<file path="src/rtl/mc_control_unit_if.sv">
// mc_control_unit_if: bundle between the multicycle control unit and its datapath/memory side.
// master: control unit (consumes op/mem_ready/stall, drives strobes, controls, state, trap)
// slave : datapath/memory side (drives op/mem_ready/stall, consumes the controls)
interface mc_control_unit_if #(
    parameter int ALU_OP_W = 2
);
    logic [6:0]          op;
    logic                mem_ready;
    logic                stall;
    logic                pc_write;
    logic                ir_write;
    logic                mem_read;
    logic                mem_write;
    logic                mem_to_reg;
    logic                alu_src;
    logic                reg_write;
    logic                can_branch;
    logic                should_jump;
    logic [ALU_OP_W-1:0] alu_op;
    logic [2:0]          state;
    logic                trap;

    modport master (
        input  op, mem_ready, stall,
        output pc_write, ir_write, mem_read, mem_write, mem_to_reg, alu_src,
               reg_write, can_branch, should_jump, alu_op, state, trap
    );

    modport slave (
        output op, mem_ready, stall,
        input  pc_write, ir_write, mem_read, mem_write, mem_to_reg, alu_src,
               reg_write, can_branch, should_jump, alu_op, state, trap
    );
endinterface

</file>
<file path="src/rtl/mc_control_unit.sv">
// mc_control_unit: multicycle RV32I control FSM (FETCH/DECODE/EXEC/MEM/WB/TRAP).
// Ports: clk, rst (sync, active-high), bus (mc_control_unit_if.master).
// Outputs are decoded from state and the latched opcode; FETCH/MEM strobes also use mem_ready.
// Optional macro MC_CU_TIMEOUT_EN: traps when a FETCH/MEM wait reaches MEM_TIMEOUT cycles.
module mc_control_unit #(
    parameter int ALU_OP_W    = 2,
    parameter int MEM_TIMEOUT = 15
) (
    input logic               clk,
    input logic               rst,
    mc_control_unit_if.master bus
);
    if (ALU_OP_W < 2 || ALU_OP_W > 4 || MEM_TIMEOUT < 1 || MEM_TIMEOUT > 255) begin : g_bad_param
        $error("mc_control_unit: illegal parameter value");
    end

    localparam logic [6:0] OP_BR   = 7'b1100011;
    localparam logic [6:0] OP_LD   = 7'b0000011;
    localparam logic [6:0] OP_ST   = 7'b0100011;
    localparam logic [6:0] OP_JALR = 7'b1100111;
    localparam logic [6:0] OP_JAL  = 7'b1101111;
    localparam logic [6:0] OP_AI   = 7'b0010011;
    localparam logic [6:0] OP_AR   = 7'b0110011;
    localparam logic [6:0] OP_AUI  = 7'b0010111;
    localparam logic [6:0] OP_LUI  = 7'b0110111;

    typedef enum logic [2:0] {FETCH = 3'd0, DECODE = 3'd1, EXEC = 3'd2, MEM = 3'd3, WB = 3'd4, TRAP = 3'd5} state_t;

    state_t     st;
    logic [6:0] op_q;
    logic       tmo;
    logic       is_br, is_ld, is_st, is_jp, is_ai, is_ar, is_lu;
    logic       run, go;

    function automatic logic legal_op(input logic [6:0] o);
        return o inside {OP_BR, OP_LD, OP_ST, OP_JALR, OP_JAL, OP_AI, OP_AR, OP_AUI, OP_LUI};
    endfunction

    assign is_br = op_q == OP_BR;
    assign is_ld = op_q == OP_LD;
    assign is_st = op_q == OP_ST;
    assign is_jp = op_q == OP_JAL || op_q == OP_JALR || op_q == OP_AUI;
    assign is_ai = op_q == OP_AI;
    assign is_ar = op_q == OP_AR;
    assign is_lu = op_q == OP_LUI;

`ifdef MC_CU_TIMEOUT_EN
    logic [7:0] wcnt;
    logic       waiting;
    assign waiting = (st == FETCH || st == MEM) && !bus.stall && !bus.mem_ready;
    assign tmo     = waiting && wcnt >= 8'(MEM_TIMEOUT);
    // Stalls freeze the count; any other non-waiting cycle is a phase exit and clears it.
    always_ff @(posedge clk) begin
        if (rst || (!waiting && !bus.stall))
            wcnt <= '0;
        else if (waiting)
            wcnt <= wcnt + 8'd1;
    end
`else
    assign tmo = 1'b0;
`endif

    // Unused encodings 6/7 fall into the default arm and reach TRAP even under stall.
    always_ff @(posedge clk) begin
        if (rst) begin
            st   <= FETCH;
            op_q <= '0;
        end else if (!bus.stall || st > WB) begin
            case (st)
                FETCH:   st <= bus.mem_ready ? DECODE : tmo ? TRAP : FETCH;
                DECODE: begin
                    op_q <= bus.op;
                    st   <= legal_op(bus.op) ? EXEC : TRAP;
                end
                EXEC:    st <= is_br ? FETCH : (is_ld || is_st) ? MEM : WB;
                MEM:     st <= bus.mem_ready ? (is_ld ? WB : FETCH) : tmo ? TRAP : MEM;
                WB:      st <= FETCH;
                default: st <= TRAP;
            endcase
        end
    end

    assign run = !rst;
    assign go  = !rst && !bus.stall;

    assign bus.mem_read    = run && (st == FETCH || (st == MEM && is_ld));
    assign bus.ir_write    = go && st == FETCH && bus.mem_ready;
    assign bus.pc_write    = go && st == FETCH && bus.mem_ready;
    assign bus.mem_write   = go && st == MEM && is_st;
    assign bus.mem_to_reg  = run && st == WB && is_ld;
    assign bus.reg_write   = go && st == WB;
    assign bus.alu_src     = run && st == EXEC && (is_ld || is_st || is_jp || is_ai || is_lu);
    assign bus.can_branch  = run && st == EXEC && is_br;
    assign bus.should_jump = run && st == EXEC && is_jp;
    assign bus.alu_op      = ALU_OP_W'((run && st == EXEC) ? (is_br ? 2'b01 : is_ar ? 2'b10 : is_ai ? 2'b11 : 2'b00) : 2'b00);
    assign bus.state       = run ? st : 3'd0;
    assign bus.trap        = run && st == TRAP;
endmodule

</file>
<file path="src/flat_wrapper.sv">
// flat-port wrapper written by rule: the top's interface ports become plain ports
module mc_control_unit_flat 
#(
    parameter int ALU_OP_W    = 2,
    parameter int MEM_TIMEOUT = 15
)
  (clk, rst, bus_op, bus_mem_ready, bus_stall, bus_pc_write, bus_ir_write, bus_mem_read, bus_mem_write, bus_mem_to_reg, bus_alu_src, bus_reg_write, bus_can_branch, bus_should_jump, bus_alu_op, bus_state, bus_trap);
  mc_control_unit_if #(.ALU_OP_W(ALU_OP_W)) bus_i ();
  input logic clk;
  input logic rst;
  input wire logic [$bits(bus_i.op)-1:0] bus_op;
  input wire logic [$bits(bus_i.mem_ready)-1:0] bus_mem_ready;
  input wire logic [$bits(bus_i.stall)-1:0] bus_stall;
  output wire logic [$bits(bus_i.pc_write)-1:0] bus_pc_write;
  output wire logic [$bits(bus_i.ir_write)-1:0] bus_ir_write;
  output wire logic [$bits(bus_i.mem_read)-1:0] bus_mem_read;
  output wire logic [$bits(bus_i.mem_write)-1:0] bus_mem_write;
  output wire logic [$bits(bus_i.mem_to_reg)-1:0] bus_mem_to_reg;
  output wire logic [$bits(bus_i.alu_src)-1:0] bus_alu_src;
  output wire logic [$bits(bus_i.reg_write)-1:0] bus_reg_write;
  output wire logic [$bits(bus_i.can_branch)-1:0] bus_can_branch;
  output wire logic [$bits(bus_i.should_jump)-1:0] bus_should_jump;
  output wire logic [$bits(bus_i.alu_op)-1:0] bus_alu_op;
  output wire logic [$bits(bus_i.state)-1:0] bus_state;
  output wire logic [$bits(bus_i.trap)-1:0] bus_trap;
  assign bus_i.op = bus_op;
  assign bus_i.mem_ready = bus_mem_ready;
  assign bus_i.stall = bus_stall;
  assign bus_pc_write = bus_i.pc_write;
  assign bus_ir_write = bus_i.ir_write;
  assign bus_mem_read = bus_i.mem_read;
  assign bus_mem_write = bus_i.mem_write;
  assign bus_mem_to_reg = bus_i.mem_to_reg;
  assign bus_alu_src = bus_i.alu_src;
  assign bus_reg_write = bus_i.reg_write;
  assign bus_can_branch = bus_i.can_branch;
  assign bus_should_jump = bus_i.should_jump;
  assign bus_alu_op = bus_i.alu_op;
  assign bus_state = bus_i.state;
  assign bus_trap = bus_i.trap;
  mc_control_unit #(.ALU_OP_W(ALU_OP_W), .MEM_TIMEOUT(MEM_TIMEOUT)) u_core (.clk(clk), .rst(rst), .bus(bus_i));
endmodule
</file>
<file path="config.mk">
export PLATFORM = ihp-sg13g2
export DESIGN_NAME = mc_control_unit_flat
export DESIGN_NICKNAME = d
export VERILOG_FILES = /design/src/rtl/mc_control_unit_if.sv /design/src/rtl/mc_control_unit.sv /design/src/flat_wrapper.sv
export SDC_FILE = /design/constraint.sdc
export NUM_CORES = 1
export LEC_CHECK = 0
export BUFFER_PORTS_ARGS = -buffer_cell sg13g2_buf_4
export CAP_MARGIN = 20
export CELL_PAD_IN_SITES_DETAIL_PLACEMENT = 0
export CELL_PAD_IN_SITES_GLOBAL_PLACEMENT = 2
export CORE_AREA = 18 18 84 87
export CTS_CLUSTER_SIZE = 5
export DETAILED_ROUTE_END_ITERATION = 6
export DIE_AREA = 0 0 102 105
export PLACE_DENSITY_LB_ADDON = 0.1
export SLEW_MARGIN = 10
export SYNTH_ARGS = -nofsm -noshare
export SYNTH_HDL_FRONTEND = slang
export SYNTH_SLANG_ARGS = --single-unit
</file>
<file path="constraint.sdc">
create_clock -name clk -period 2.5 [get_ports clk]
set_clock_uncertainty 0.2 [all_clocks]
set_input_delay 0.125 -clock clk [delete_from_list [all_inputs] [get_ports clk]]
set_output_delay 0.125 -clock clk [all_outputs]
set_load 0.02 [all_outputs]
</file>
== Yosys cells after proc, flatten, opt, wreduce, memory -nomap -nowiden ==
Cells that the tools add are included.

* Reductions and logical operators: 28
* Equality and inequality tests: 23
* Order comparisons: 1
* Muxes and demuxes: 12

{| class="wikitable"
|+ Operators by type and width
! kind !! count
|-
| equality test 7 x 6 -> 1 bit, second input constant || 6
|-
| equality test 7 bit, second input constant || 6
|-
| equality test 7 x 5 -> 1 bit, second input constant || 4
|-
| 2-to-1 mux 3 bit || 6
|-
| logical AND 1 bit || 15
|-
| case mux 3 bit (5 select lines) || 1
|-
| equality test 7 x 2 -> 1 bit, second input constant || 2
|-
| nonzero test 9 bit || 1
|-
| logical OR 1 bit || 8
|-
| 2-to-1 mux 2 bit || 4
|-
| equality test 3 x 2 -> 1 bit, second input constant || 2
|-
| equality test 3 bit, second input constant || 2
|-
| equality test 3 x 1 -> 1 bit, second input constant || 1
|-
| greater-than comparator 3 bit, second input constant || 1
|-
| logical NOT 3 bit || 1
|-
| logical NOT 1 bit || 2
|-
| AND reduction 2 bit || 1
|-
| 2-to-1 mux 1 bit || 1
|}

* Flip-flop bits (word level): 10
* Bits of input ports: 11

== Longest topological paths before layout ==
Gate-level depths: netlist of run 1.

* Depth after elaboration: 7
* Depth in mapped cells: 6
* Depth with buffers taken out: 5

== Worst setup path after synthesis of run 1 ==
OpenSTA, ideal clock, no wires.

* Path type: register -> output
* Start: register u_core.st[1]
* End: output bus_pc_write
* Required time: 2.175 ns
* Data arrival time: 0.958 ns
* Stages on the path, launching flop included: 6
* Setup slack: 1.217 ns
* Path through: dfrbpq_1 > buf_4 > inv_1 > nand2_1 > nor4_1 > buf_1

* Longest elaborated chain between the ends: 3

{| class="wikitable"
|+ RTL lines
! item !! line !! text
|-
| from (decl) || mc_control_unit.sv:29 || <nowiki>state_t st;</nowiki>
|-
| from (signal assigned) || mc_control_unit.sv:70 || <nowiki>FETCH: st <= bus.mem_ready ? DECODE : tmo ? TRAP : FETCH;</nowiki>
|-
| from (signal assigned) || mc_control_unit.sv:73 || <nowiki>st <= legal_op(bus.op) ? EXEC : TRAP;</nowiki>
|-
| from (signal assigned) || mc_control_unit.sv:75 || <nowiki>EXEC: st <= is_br ? FETCH : (is_ld || is_st) ? MEM : WB;</nowiki>
|-
| logical NOT 3 bit || n/a ||
|-
| logical AND 1 bit (2 in a row) || n/a ||
|-
| to (decl) || flat_wrapper.sv:14 || <nowiki>output wire logic [$bits(bus_i.pc_write)-1:0] bus_pc_write;</nowiki>
|}

Every way passes these cells.

== Worst setup path in the final report of run 1 ==
* Start: register u_core.op_q[3]
* End: output bus_mem_read

* Longest elaborated chain between the ends: 4

{| class="wikitable"
|+ RTL lines
! item !! line !! text
|-
| from (decl) || mc_control_unit.sv:30 || <nowiki>logic [6:0] op_q;</nowiki>
|-
| from (signal assigned) || mc_control_unit.sv:72 || <nowiki>op_q <= bus.op;</nowiki>
|-
| equality test 7 x 2 -> 1 bit || mc_control_unit.sv:40 || <nowiki>assign is_ld = op_q == OP_LD;</nowiki>
|-
| logical AND 1 bit || mc_control_unit.sv:86 || <nowiki>assign bus.mem_read = run && (st == FETCH || (st == MEM && is_ld));</nowiki>
|-
| logical OR 1 bit || mc_control_unit.sv:86 ||
|-
| logical AND 1 bit || mc_control_unit.sv:86 ||
|-
| to (decl) || flat_wrapper.sv:16 || <nowiki>output wire logic [$bits(bus_i.mem_read)-1:0] bus_mem_read;</nowiki>
|}

Every way passes these cells.

==> results.toml, run 1 <==
[die]
initial_core_util_pct = 31.8
rows = 18
die_h_um = 105
die_x_um = 102
ios = 26
core_sq_um = 4470
die_area_sq_um = 10700
tap_cells = 0

[synth]
synth_warnings = 1
ys_seq_area_share_pct = 34.5
synth_commonest_cells = "10 x dfrbpq_1, 10 x nand2_1, 10 x nor2b_1"
synth.top_cell.area_share_pct = 34.5
ys_seq_elements = 10
synthTopCellsByArea = "dfrbpq_1 34%, mux2_1 8.9%, nor2b_1 6.4%"
syn_area_sq_um = 1420
yosysTopAreaCell = "dfrbpq_1"
synth_area_per_cell_sq_um = 13.5
ys.flop_type = "dfrbpq_1"
synthCells = 105
synth.distinct_cells = 26

[cells_and_area]
fillers = 294
num_antenna_cells = 0
seq_area_sq_um = 490
nNetsFinal = 154
layoutNonFillerInstCount = 141
drive_gt1_share_pct = 22.7
final_cell_area_sq_um = 1860
multi_input_area_sq_um = 831
area_growth_pct = 31.2
final_util_pct = 41.6

[global_route]
grt_pass1_vias = 805
grt_pass1_wl_um = 4840
antenna_found_initial = 0
grt_remaining_overflow = 0
grt_max_degree = 9
grt_usage_pct = 4.01

[critical_path]
path_delay_family = "simple AND/OR/NAND/NOR gates"
critPathArrivalTime_ps = 1210
critPathMaxFanout = 5
crit_buf_inv = 1
cp.required_ps = 2170
critPathLaunchType = "flip-flop"
path_class = "reg2out"
slowest_delay_ps = 250
cp_slowest_cell = "or4_1"
worst_path_most_repeated_cell = "nor3_1"
cp_cell_sequence = "nand2b_2 -> or4_1 -> nor3_1 -> a21oi_1 -> nor3_1 -> buf_4"
cp-end-kind = "output port"

[timing]
slew_headroom_pct = 89.3
finalCritPeriodShare_pct = 61.5
period_minus_slack_ps = 1540
setup_viol = 0
finalHoldViolations = 0
maxSlewViolCount = 0
fmax_ghz = 0.650
rsz0062_at_grt = "false"
tightest_slew_ps = 269
tns_ps = 0
drv_fanout = 0

[route]
routed_via_density = 5.57
vias = 786
routed_wl_um = 2990
drtIter0Drc = 45
ant_nets = 0
route.detailed.drc = 0
firstDrtPassIters = 4
wl_per_cell_um = 21.2

[cts]
numCtsBuffers = 3
clk_pin_slew_worst_paths_ps = 50
cts_tree = "done"
root_buffer = "buf_2"
cts_resized = 0
cts.htree.levels = 1
cts_sinks = 10
clk_latency_ps = 160
clock_path_buffers = 2
cts_setup_buffers = 0

[status]
outcome = "complete, no violations"

[placed_design]
post_dp_cell_area_sq_um = 1820
gp_congestion = 0.475
numPortBuffers = 25
dp_hpwl_um = 2550
place_inst = 137

[pwr]
power.total_uw = 345
irDropWorstVdd_mv = 1.38
p_leak_uw = 0.171
powerDensity_nw_per_um2 = 185

[flow_run]
max_cap_viol_count = 0

[min_path]
hp-class = "in2reg"
==> worst min-delay path, cell delays in order <==
cell and delay (ps):
buf_4 60, inv_1 40, or2_1 70, a21oi_1 50
==> worst paths after layout <==
| kind | slack (ps) | depth (start not counted) | endpoint | start |
|---|---|---|---|---|
| setup reg to reg | 1150 | 5 | u_core.op_q[1]$_SDFFE_PP0P_ | u_core.st[0]$_SDFFE_PP0P_ |
| hold / removal | 20 | 4 | u_core.op_q[5]$_SDFFE_PP0P_ | bus_op[5] |
| setup / recovery | 960 | 6 | bus_mem_read | u_core.op_q[3]$_SDFFE_PP0P_ |
| hold reg to reg | 110 | 2 | u_core.op_q[5]$_SDFFE_PP0P_ | u_core.op_q[5]$_SDFFE_PP0P_ |
==> stage by stage <==
stage / setup slack (ps) / hold WS [ps]
final: 962 / 15.2
after global routing: 833 / 20.7
after CTS: 942 / 10.5
after detailed placement: 1130 / 92.8
after global placement: 1140 / 89.3
after floorplan: 1220 / -19.0
==> placed cells by master, fill, tap and decap left out, drive strengths merged <==
| cell | synthesis | final |
|---|---|---|
| nand2b | 4 | 4 |
| mux2 | 7 | 7 |
| and4 | 1 | 1 |
| or4 | 1 | 1 |
| a22oi | 2 | 2 |
| dlygate4sd3 | 0 | 1 |
| nor4 | 3 | 3 |
| tiehi | 1 | 10 |
| nand3b | 1 | 1 |
| o21ai | 8 | 8 |
| a221oi | 2 | 2 |
| nand2 | 10 | 10 |
| buf | 6 | 32 |
| or2 | 3 | 3 |
| nand4 | 2 | 2 |
| nor3 | 11 | 11 |
| inv | 6 | 6 |
| dfrbpq | 10 | 10 |
| nor2b | 10 | 10 |
| a21oi | 5 | 5 |
| nand3 | 1 | 1 |
| and2 | 2 | 2 |
| nor2 | 9 | 9 |
==> cell type report <==
| type | instances | share of cell area (%) |
|---|---|---|
| multi-input combinational | 82 | 44.6 |
| sequential | 10 | 26.3 |
| timing repair buffer | 30 | 21.9 |
| tie | 10 | 3.89 |
| inverter | 6 | 1.85 |
| clock buffer | 3 | 1.46 |
==> state kept, by name, summed over array words and instances (netlist names) <==
name         flops
u_core.st        3
u_core.op_q      7
==> per-layer routing <==
layer / wire length (um) / track usage, % / vias to the layer above
Metal5: 0 / 0 / -
Metal2: 1730 / 11.3 / 344
Metal1: - / - / 434
Metal3: 1220 / 5.64 / 8
Metal4: 31 / 0 / 0
==> power breakdown <==
group          switching [uW]  internal, uW
clock network            32.5          23.9
registers                5.37           224
logic                    29.0          30.5
==> cell families after synthesis <==
kind of cell / after synthesis / synth area share (%)
buffers and inverters: 12 / 6.51
AOI/OAI and AO/OA: 17 / 11.9
other: 1 / 0.511
muxes: 7 / 8.94
DFF: 10 / 34.5
and+or+nand+nor: 58 / 37.7
==> repair_timing <==
action	CTS	global route
endpoints found under the setup margin	0	0
hold endpoints to repair	1	0
hold buffers	1	0
(Power assumes the default switching activity.)
==> inputs of run 2 (changes only) <==
--- a/config.mk
+++ b/config.mk
@@ -9,10 +9,10 @@
 export CAP_MARGIN = 20
 export CELL_PAD_IN_SITES_DETAIL_PLACEMENT = 0
 export CELL_PAD_IN_SITES_GLOBAL_PLACEMENT = 2
-export CORE_AREA = 18 18 84 87
+export CORE_AREA = 18 18 91 94
 export CTS_CLUSTER_SIZE = 5
 export DETAILED_ROUTE_END_ITERATION = 6
-export DIE_AREA = 0 0 102 105
+export DIE_AREA = 0 0 109 112
 export PLACE_DENSITY_LB_ADDON = 0.1
 export SLEW_MARGIN = 10
 export SYNTH_ARGS = -nofsm -noshare
==> constraint.sdc (replaced) <==
create_clock -name clk -period 1.34 [get_ports clk]
set_clock_uncertainty 0.2 [all_clocks]
set_input_delay 0.067 -clock clk [delete_from_list [all_inputs] [get_ports clk]]
set_output_delay 0.067 -clock clk [all_outputs]
set_load 0.02 [all_outputs]
==> run 2 against run 1 <==
Net effect: first-iteration DRC count fell by 51%; flip-flop and latch count stayed put; sequential share of layout area down 3.6 points; utilization increased by 0.46 points; worst setup slack worse by 940 ps; clock-buffer cell count did not move; clock power grew to 2.7 times the previous value.
==> results.toml, run 2 (same netlist as run 1, synthesis figures left out) <==
[status]
outcome = "complete, no violations"

[die]
initial_core_util_pct = 27.3
die_area_sq_um = 12200
rows = 19
ios = 26
die_x_um = 109
die_h_um = 112
core_sq_um = 5210
tap_cells = 0

[critical_path]
cp_slowest_cell = "or4_1"
slowest_delay_ps = 210
crit_buf_inv = 1
path_delay_family = "simple AND/OR/NAND/NOR gates"
critPathLaunchType = "flip-flop"
path_class = "reg2out"
worst_path_most_repeated_cell = "nor3_2"
cp-end-kind = "output port"
cp_cell_sequence = "nand2b_2 -> or4_1 -> nor3_2 -> a21oi_1 -> nor3_2 -> buf_4"
critPathArrivalTime_ps = 1050
critPathMaxFanout = 5
cp.required_ps = 1070

[cts]
clk_pin_slew_worst_paths_ps = 40
clock_path_buffers = 2
cts_tree = "done"
clk_latency_ps = 170
cts_sinks = 10
numCtsBuffers = 3
cts.htree.levels = 1
root_buffer = "buf_4"

[global_route]
grt_usage_pct = 4.19
antenna_found_initial = 0
grt_pass1_wl_um = 5640
grt_max_degree = 9
grt_pass1_vias = 936
grt_remaining_overflow = 0

[cells_and_area]
seq_area_sq_um = 497
largest_reg_flops = 7
drive_gt1_share_pct = 30.9
top_regs = "u_core.op_q x7, u_core.st x3"
fillers = 341
area_growth_pct = 54.3
nNetsFinal = 175
multi_input_area_sq_um = 905
mostFrequentLayoutCells = "26 x buf_4, 14 x buf_1, 10 x dlygate4sd3_1, 10 x tiehi"
num_antenna_cells = 0
regMostFlops = "u_core.op_q"
layout_commonest_cell = "buf_4"

[pwr]
irDropWorstVdd_mv = 6.25
p_sw_uw = 144
pwr-share-comb_pct = 19.2
power.total_uw = 722
seq_power_share_pct = 59.6
intPower_uw = 578
clkPwrFrac_pct = 21.2
powerDensity_nw_per_um2 = 329
p_leak_uw = 0.200
switching_share_pct = 19.9

[route]
wl_per_cell_um = 21.4
topRoutingLayerUsed = "Metal4"
metal4_length_um = 9
routed-wl-metal3_um = 1580
routed_wl_um = 3470
route.detailed.drc = 0
routed_via_density = 5.45
vias = 883
drtIter0Drc = 22
drt-metal2-wl_um = 1880
firstDrtPassIters = 4
ant_nets = 0

[timing]
finalCritPeriodShare_pct = 98.6
tightest_slew_ps = 199
finalHoldWorstSlack_ps = 25.5
fmax_ghz = 0.757
rsz0062_at_grt = "true"
finalHoldViolations = 0
period_minus_slack_ps = 1320
setup_viol = 0
slew_headroom_pct = 92.1
maxSlewViolCount = 0
drv_fanout = 0

[min_path]
hp-class = "in2reg"

[placed_design]
dp_hpwl_um = 2760
numPortBuffers = 25
gp_congestion = 0.473

[flow_run]
max_cap_viol_count = 0
## run 2: changes by cell type in the layout (fill, tap and decap cells not counted), moves of 2 or more
cell	before	now
nor3_2	2	6
dlygate4sd3_1	1	10
nor4_2	0	2
dfrbpq_1	10	6
nand2_1	10	6
nand2_2	0	4
nor3_1	9	5
buf_1	4	14
nor4_1	3	1
dfrbpq_2	0	4
## run 2: cell type report
cell class	instances	area share, %
tie	10	3.31
multi-input combinational	82	41.3
sequential	10	22.7
timing repair buffer	51	29.0
clock buffer	3	1.99
inverter	6	1.74
## run 2: layer usage
layer	up-vias	global-route usage [%]
Metal1	476	-
Metal3	4	6.78
Metal2	403	10.5
Metal5	-	0
Metal4	0	0
## run 2: path summary, 6_finish.rpt
check | slack [ps] | cells past startpoint | startpoint | to
worst min-delay path | 30 | 5 | bus_mem_ready | u_core.st[0]$_SDFFE_PP0P_
worst min register to register | 170 | 1 | u_core.st[2]$_SDFFE_PP0P_ | u_core.st[1]$_SDFFE_PP0P_
worst max-delay path | 20 | 6 | u_core.op_q[3]$_SDFFE_PP0P_ | bus_mem_read
worst max register to register | 90 | 6 | u_core.op_q[3]$_SDFFE_PP0P_ | u_core.st[1]$_SDFFE_PP0P_
## run 2: power by group through the flow
stage          registers [uW]  logic [uW]  clock network (uW)
2_1_floorplan             430        68.7                   0
3_3_place_gp              433         118                   0
3_5_place_dp              433         116                   0
4_1_cts                   429         136                 163
5_1_grt                   432         153                 174
6_report                  431         138                 153
## run 2: timing repair
item,in CTS,in global routing
setup endpoints to repair,6,12
hold buffers,10,0
cloned,0,0
pin swaps,1,6
resized for setup,7,13
setup buffers,3,4
endpoints found under the hold margin,10,0
## run 2: worst reg2reg max path: cells and delay by family (launching register included)
| family | cells | stage delay (ps) |
|---|---|---|
| buffers and inverters | 1 | 110 |
| and+or+nand+nor | 3 | 400 |
| AOI/OAI and AO/OA | 2 | 220 |
| DFF | 1 | 200 |
## run 2: through the flow
step,util [%],setup TNS [ps],setup slack [ps],cell area [sq um],instances
after global placement,36.0,0,128,1870,144
after floorplan,-,0,115,1490,114
after detailed placement,36.0,0,111,1870,144
final,42.1,0,18.4,2190,162
after global routing,42.1,-130,-53.6,2190,162
after CTS,41.0,0,5.48,2140,160
==> inputs of run 3 (changes only) <==
--- a/config.mk
+++ b/config.mk
@@ -9,10 +9,10 @@
 export CAP_MARGIN = 20
 export CELL_PAD_IN_SITES_DETAIL_PLACEMENT = 0
 export CELL_PAD_IN_SITES_GLOBAL_PLACEMENT = 2
-export CORE_AREA = 18 18 91 94
+export CORE_AREA = 20 20 93 96
 export CTS_CLUSTER_SIZE = 5
 export DETAILED_ROUTE_END_ITERATION = 6
-export DIE_AREA = 0 0 109 112
+export DIE_AREA = 0 0 113 116
 export PLACE_DENSITY_LB_ADDON = 0.1
 export SLEW_MARGIN = 10
 export SYNTH_ARGS = -nofsm -noshare
==> run 3 against run 2 <==
Net effect: clock power barely moved; maximum frequency fell by 0.47%; combinational power barely moved; worst hold slack improved by 100 ps; first-iteration DRC count rose by 82%; utilization fell by 0.98 points; total power fell by 0.46%; largest cell class unchanged.
==> results.toml, run 3 (same netlist as run 1, synthesis figures left out) <==
[timing]
setup_slack_ps = 12.2
period_minus_slack_ps = 1330
fmax_ghz = 0.753
drv_fanout = 0
slew_headroom_pct = 92.0
maxSlewViolCount = 0
tightest_slew_ps = 201
rsz0062_at_grt = "true"
finalHoldViolations = 0
finalCritPeriodShare_pct = 99.1
setup_viol = 0

[critical_path]
r2r_slack_ps = 100
startpoint = "u_core.op_q[3]$_SDFFE_PP0P_"
critPathMaxFanout = 3
r2r_start = "u_core.op_q[3]$_SDFFE_PP0P_"
cp.required_ps = 1070
cp_slowest_cell = "or4_1"
critPathArrivalTime_ps = 1060
worst_path_most_repeated_cell = "nor3_2"
regToRegEndpoint = "u_core.st[1]$_SDFFE_PP0P_"
slowest_delay_ps = 230
critPathLaunchType = "flip-flop"
path_class = "reg2out"
cp-end-kind = "output port"
cp_cell_sequence = "nand2b_2 -> or4_1 -> nor3_2 -> a21oi_1 -> nor3_2 -> buf_4"
reg2reg_depth = 6

[route]
firstDrtPassIters = 4
routed-wl-metal3_um = 1460
metal4_length_um = 45
ant_nets = 0
routed_via_density = 5.28
drt-metal2-wl_um = 2030
route.detailed.drc = 0
vias = 834
wl_per_cell_um = 22.4
drtIter0Drc = 40
routed_wl_um = 3530

[placed_design]
post_dp_cell_area_sq_um = 1860
dp_hpwl_um = 2820
gp_congestion = 0.477
numPortBuffers = 25
dpl_worst_slack_ps = 89.8

[global_route]
grt_usage_pct = 3.76
grt_pass1_vias = 930
grt_remaining_overflow = 0
antenna_found_initial = 0
grt_max_degree = 9
grt_pass1_wl_um = 5670

[die]
ios = 26
initial_core_util_pct = 27.3
die_x_um = 113
die_h_um = 116
core_sq_um = 5210
rows = 19
die_area_sq_um = 13100
tap_cells = 0

[cells_and_area]
drive_gt1_share_pct = 28.5
area_growth_pct = 50.7
top_regs = "u_core.op_q x7, u_core.st x3"
final_cell_area_sq_um = 2140
largest_reg_flops = 7
mostFrequentLayoutCells = "26 x buf_4, 11 x buf_1, 10 x nor2b_1, 10 x tiehi"
regMostFlops = "u_core.op_q"
nNetsFinal = 171
layout_commonest_cell = "buf_4"
num_antenna_cells = 0
fillers = 337

[min_path]
hp-class = "in2reg"
min_from = "bus_op[4]"
hold_depth = 3
holdPathEnd = "u_core.op_q[4]$_SDFFE_PP0P_"

[cts]
cts.htree.levels = 1
cts_tree = "done"
clk_latency_ps = 170
cts_sinks = 10
root_buffer = "buf_4"
clock_path_buffers = 2
numCtsBuffers = 3
clk_pin_slew_worst_paths_ps = 40

[flow_run]
max_cap_viol_count = 0

[pwr]
irDropWorstVdd_mv = 3.82
powerDensity_nw_per_um2 = 336
p_leak_uw = 0.202

[status]
outcome = "complete, no violations"
run 3: metal layers:
metal	vias to the layer above	share of wire, %	global-route usage (%)
Metal4	0	1.3	0
Metal2	361	57	10.1
Metal1	467	-	-
Metal5	-	0	0
Metal3	6	41	5.48
run 3: timing repair:
item | CTS | global route
resized for setup | 5 | 11
hold buffers | 10 | 0
setup buffers | 2 | 3
pin swaps | 1 | 9
endpoints found under the hold margin | 10 | 0
cloned | 0 | 0
endpoints found under the setup margin | 4 | 10
run 3: critical path, delay by kind of cell (launching register included):
family	cells	cell delay, ps
AOI/OAI and AO/OA	1	60
buffers and inverters	1	120
and+or+nand+nor	4	520
DFF	1	180
run 3: area by class of cell:
type / instances / area (sq um) / area share, %
Tie cell: 10 / 72.6 / 3.39
Sequential cell: 10 / 497 / 23.2
Multi-Input combinational cell: 82 / 885 / 41.4
Timing Repair Buffer: 47 / 602 / 28.1
Inverter: 6 / 39.9 / 1.86
Clock buffer: 3 / 43.5 / 2.03
run 3: worst max-delay path by stage:
stage	end	slack (ps)	depth (start not counted)
floorplan	bus_pc_write	110	5
global placement	bus_mem_read	110	6
detailed placement	bus_mem_read	90	6
CTS	bus_mem_write	2	5
global route	bus_mem_read	-60	6
finish	bus_mem_read	10	6
run 3: through the flow:
step | TNS (ps) | hold slack (ps) | utilization (%) | std cells | power, uW
6_report | 0 | 129 | 41.1 | 158 | 719
5_1_grt | -124 | 166 | 41.1 | 158 | 748
4_1_cts | 0 | 128 | 40.6 | 157 | 719
3_5_place_dp | 0 | 19.6 | 35.7 | 142 | 548
3_3_place_gp | 0 | 27.0 | 35.7 | 142 | 550
2_1_floorplan | 0 | -77.0 | - | 114 | 499
run 3: power breakdown:
part	total [uW]	internal (uW)	switching, uW
Combinational	135	73.3	61.8
Clock	152	82.2	69.2
Sequential	432	420	11.6
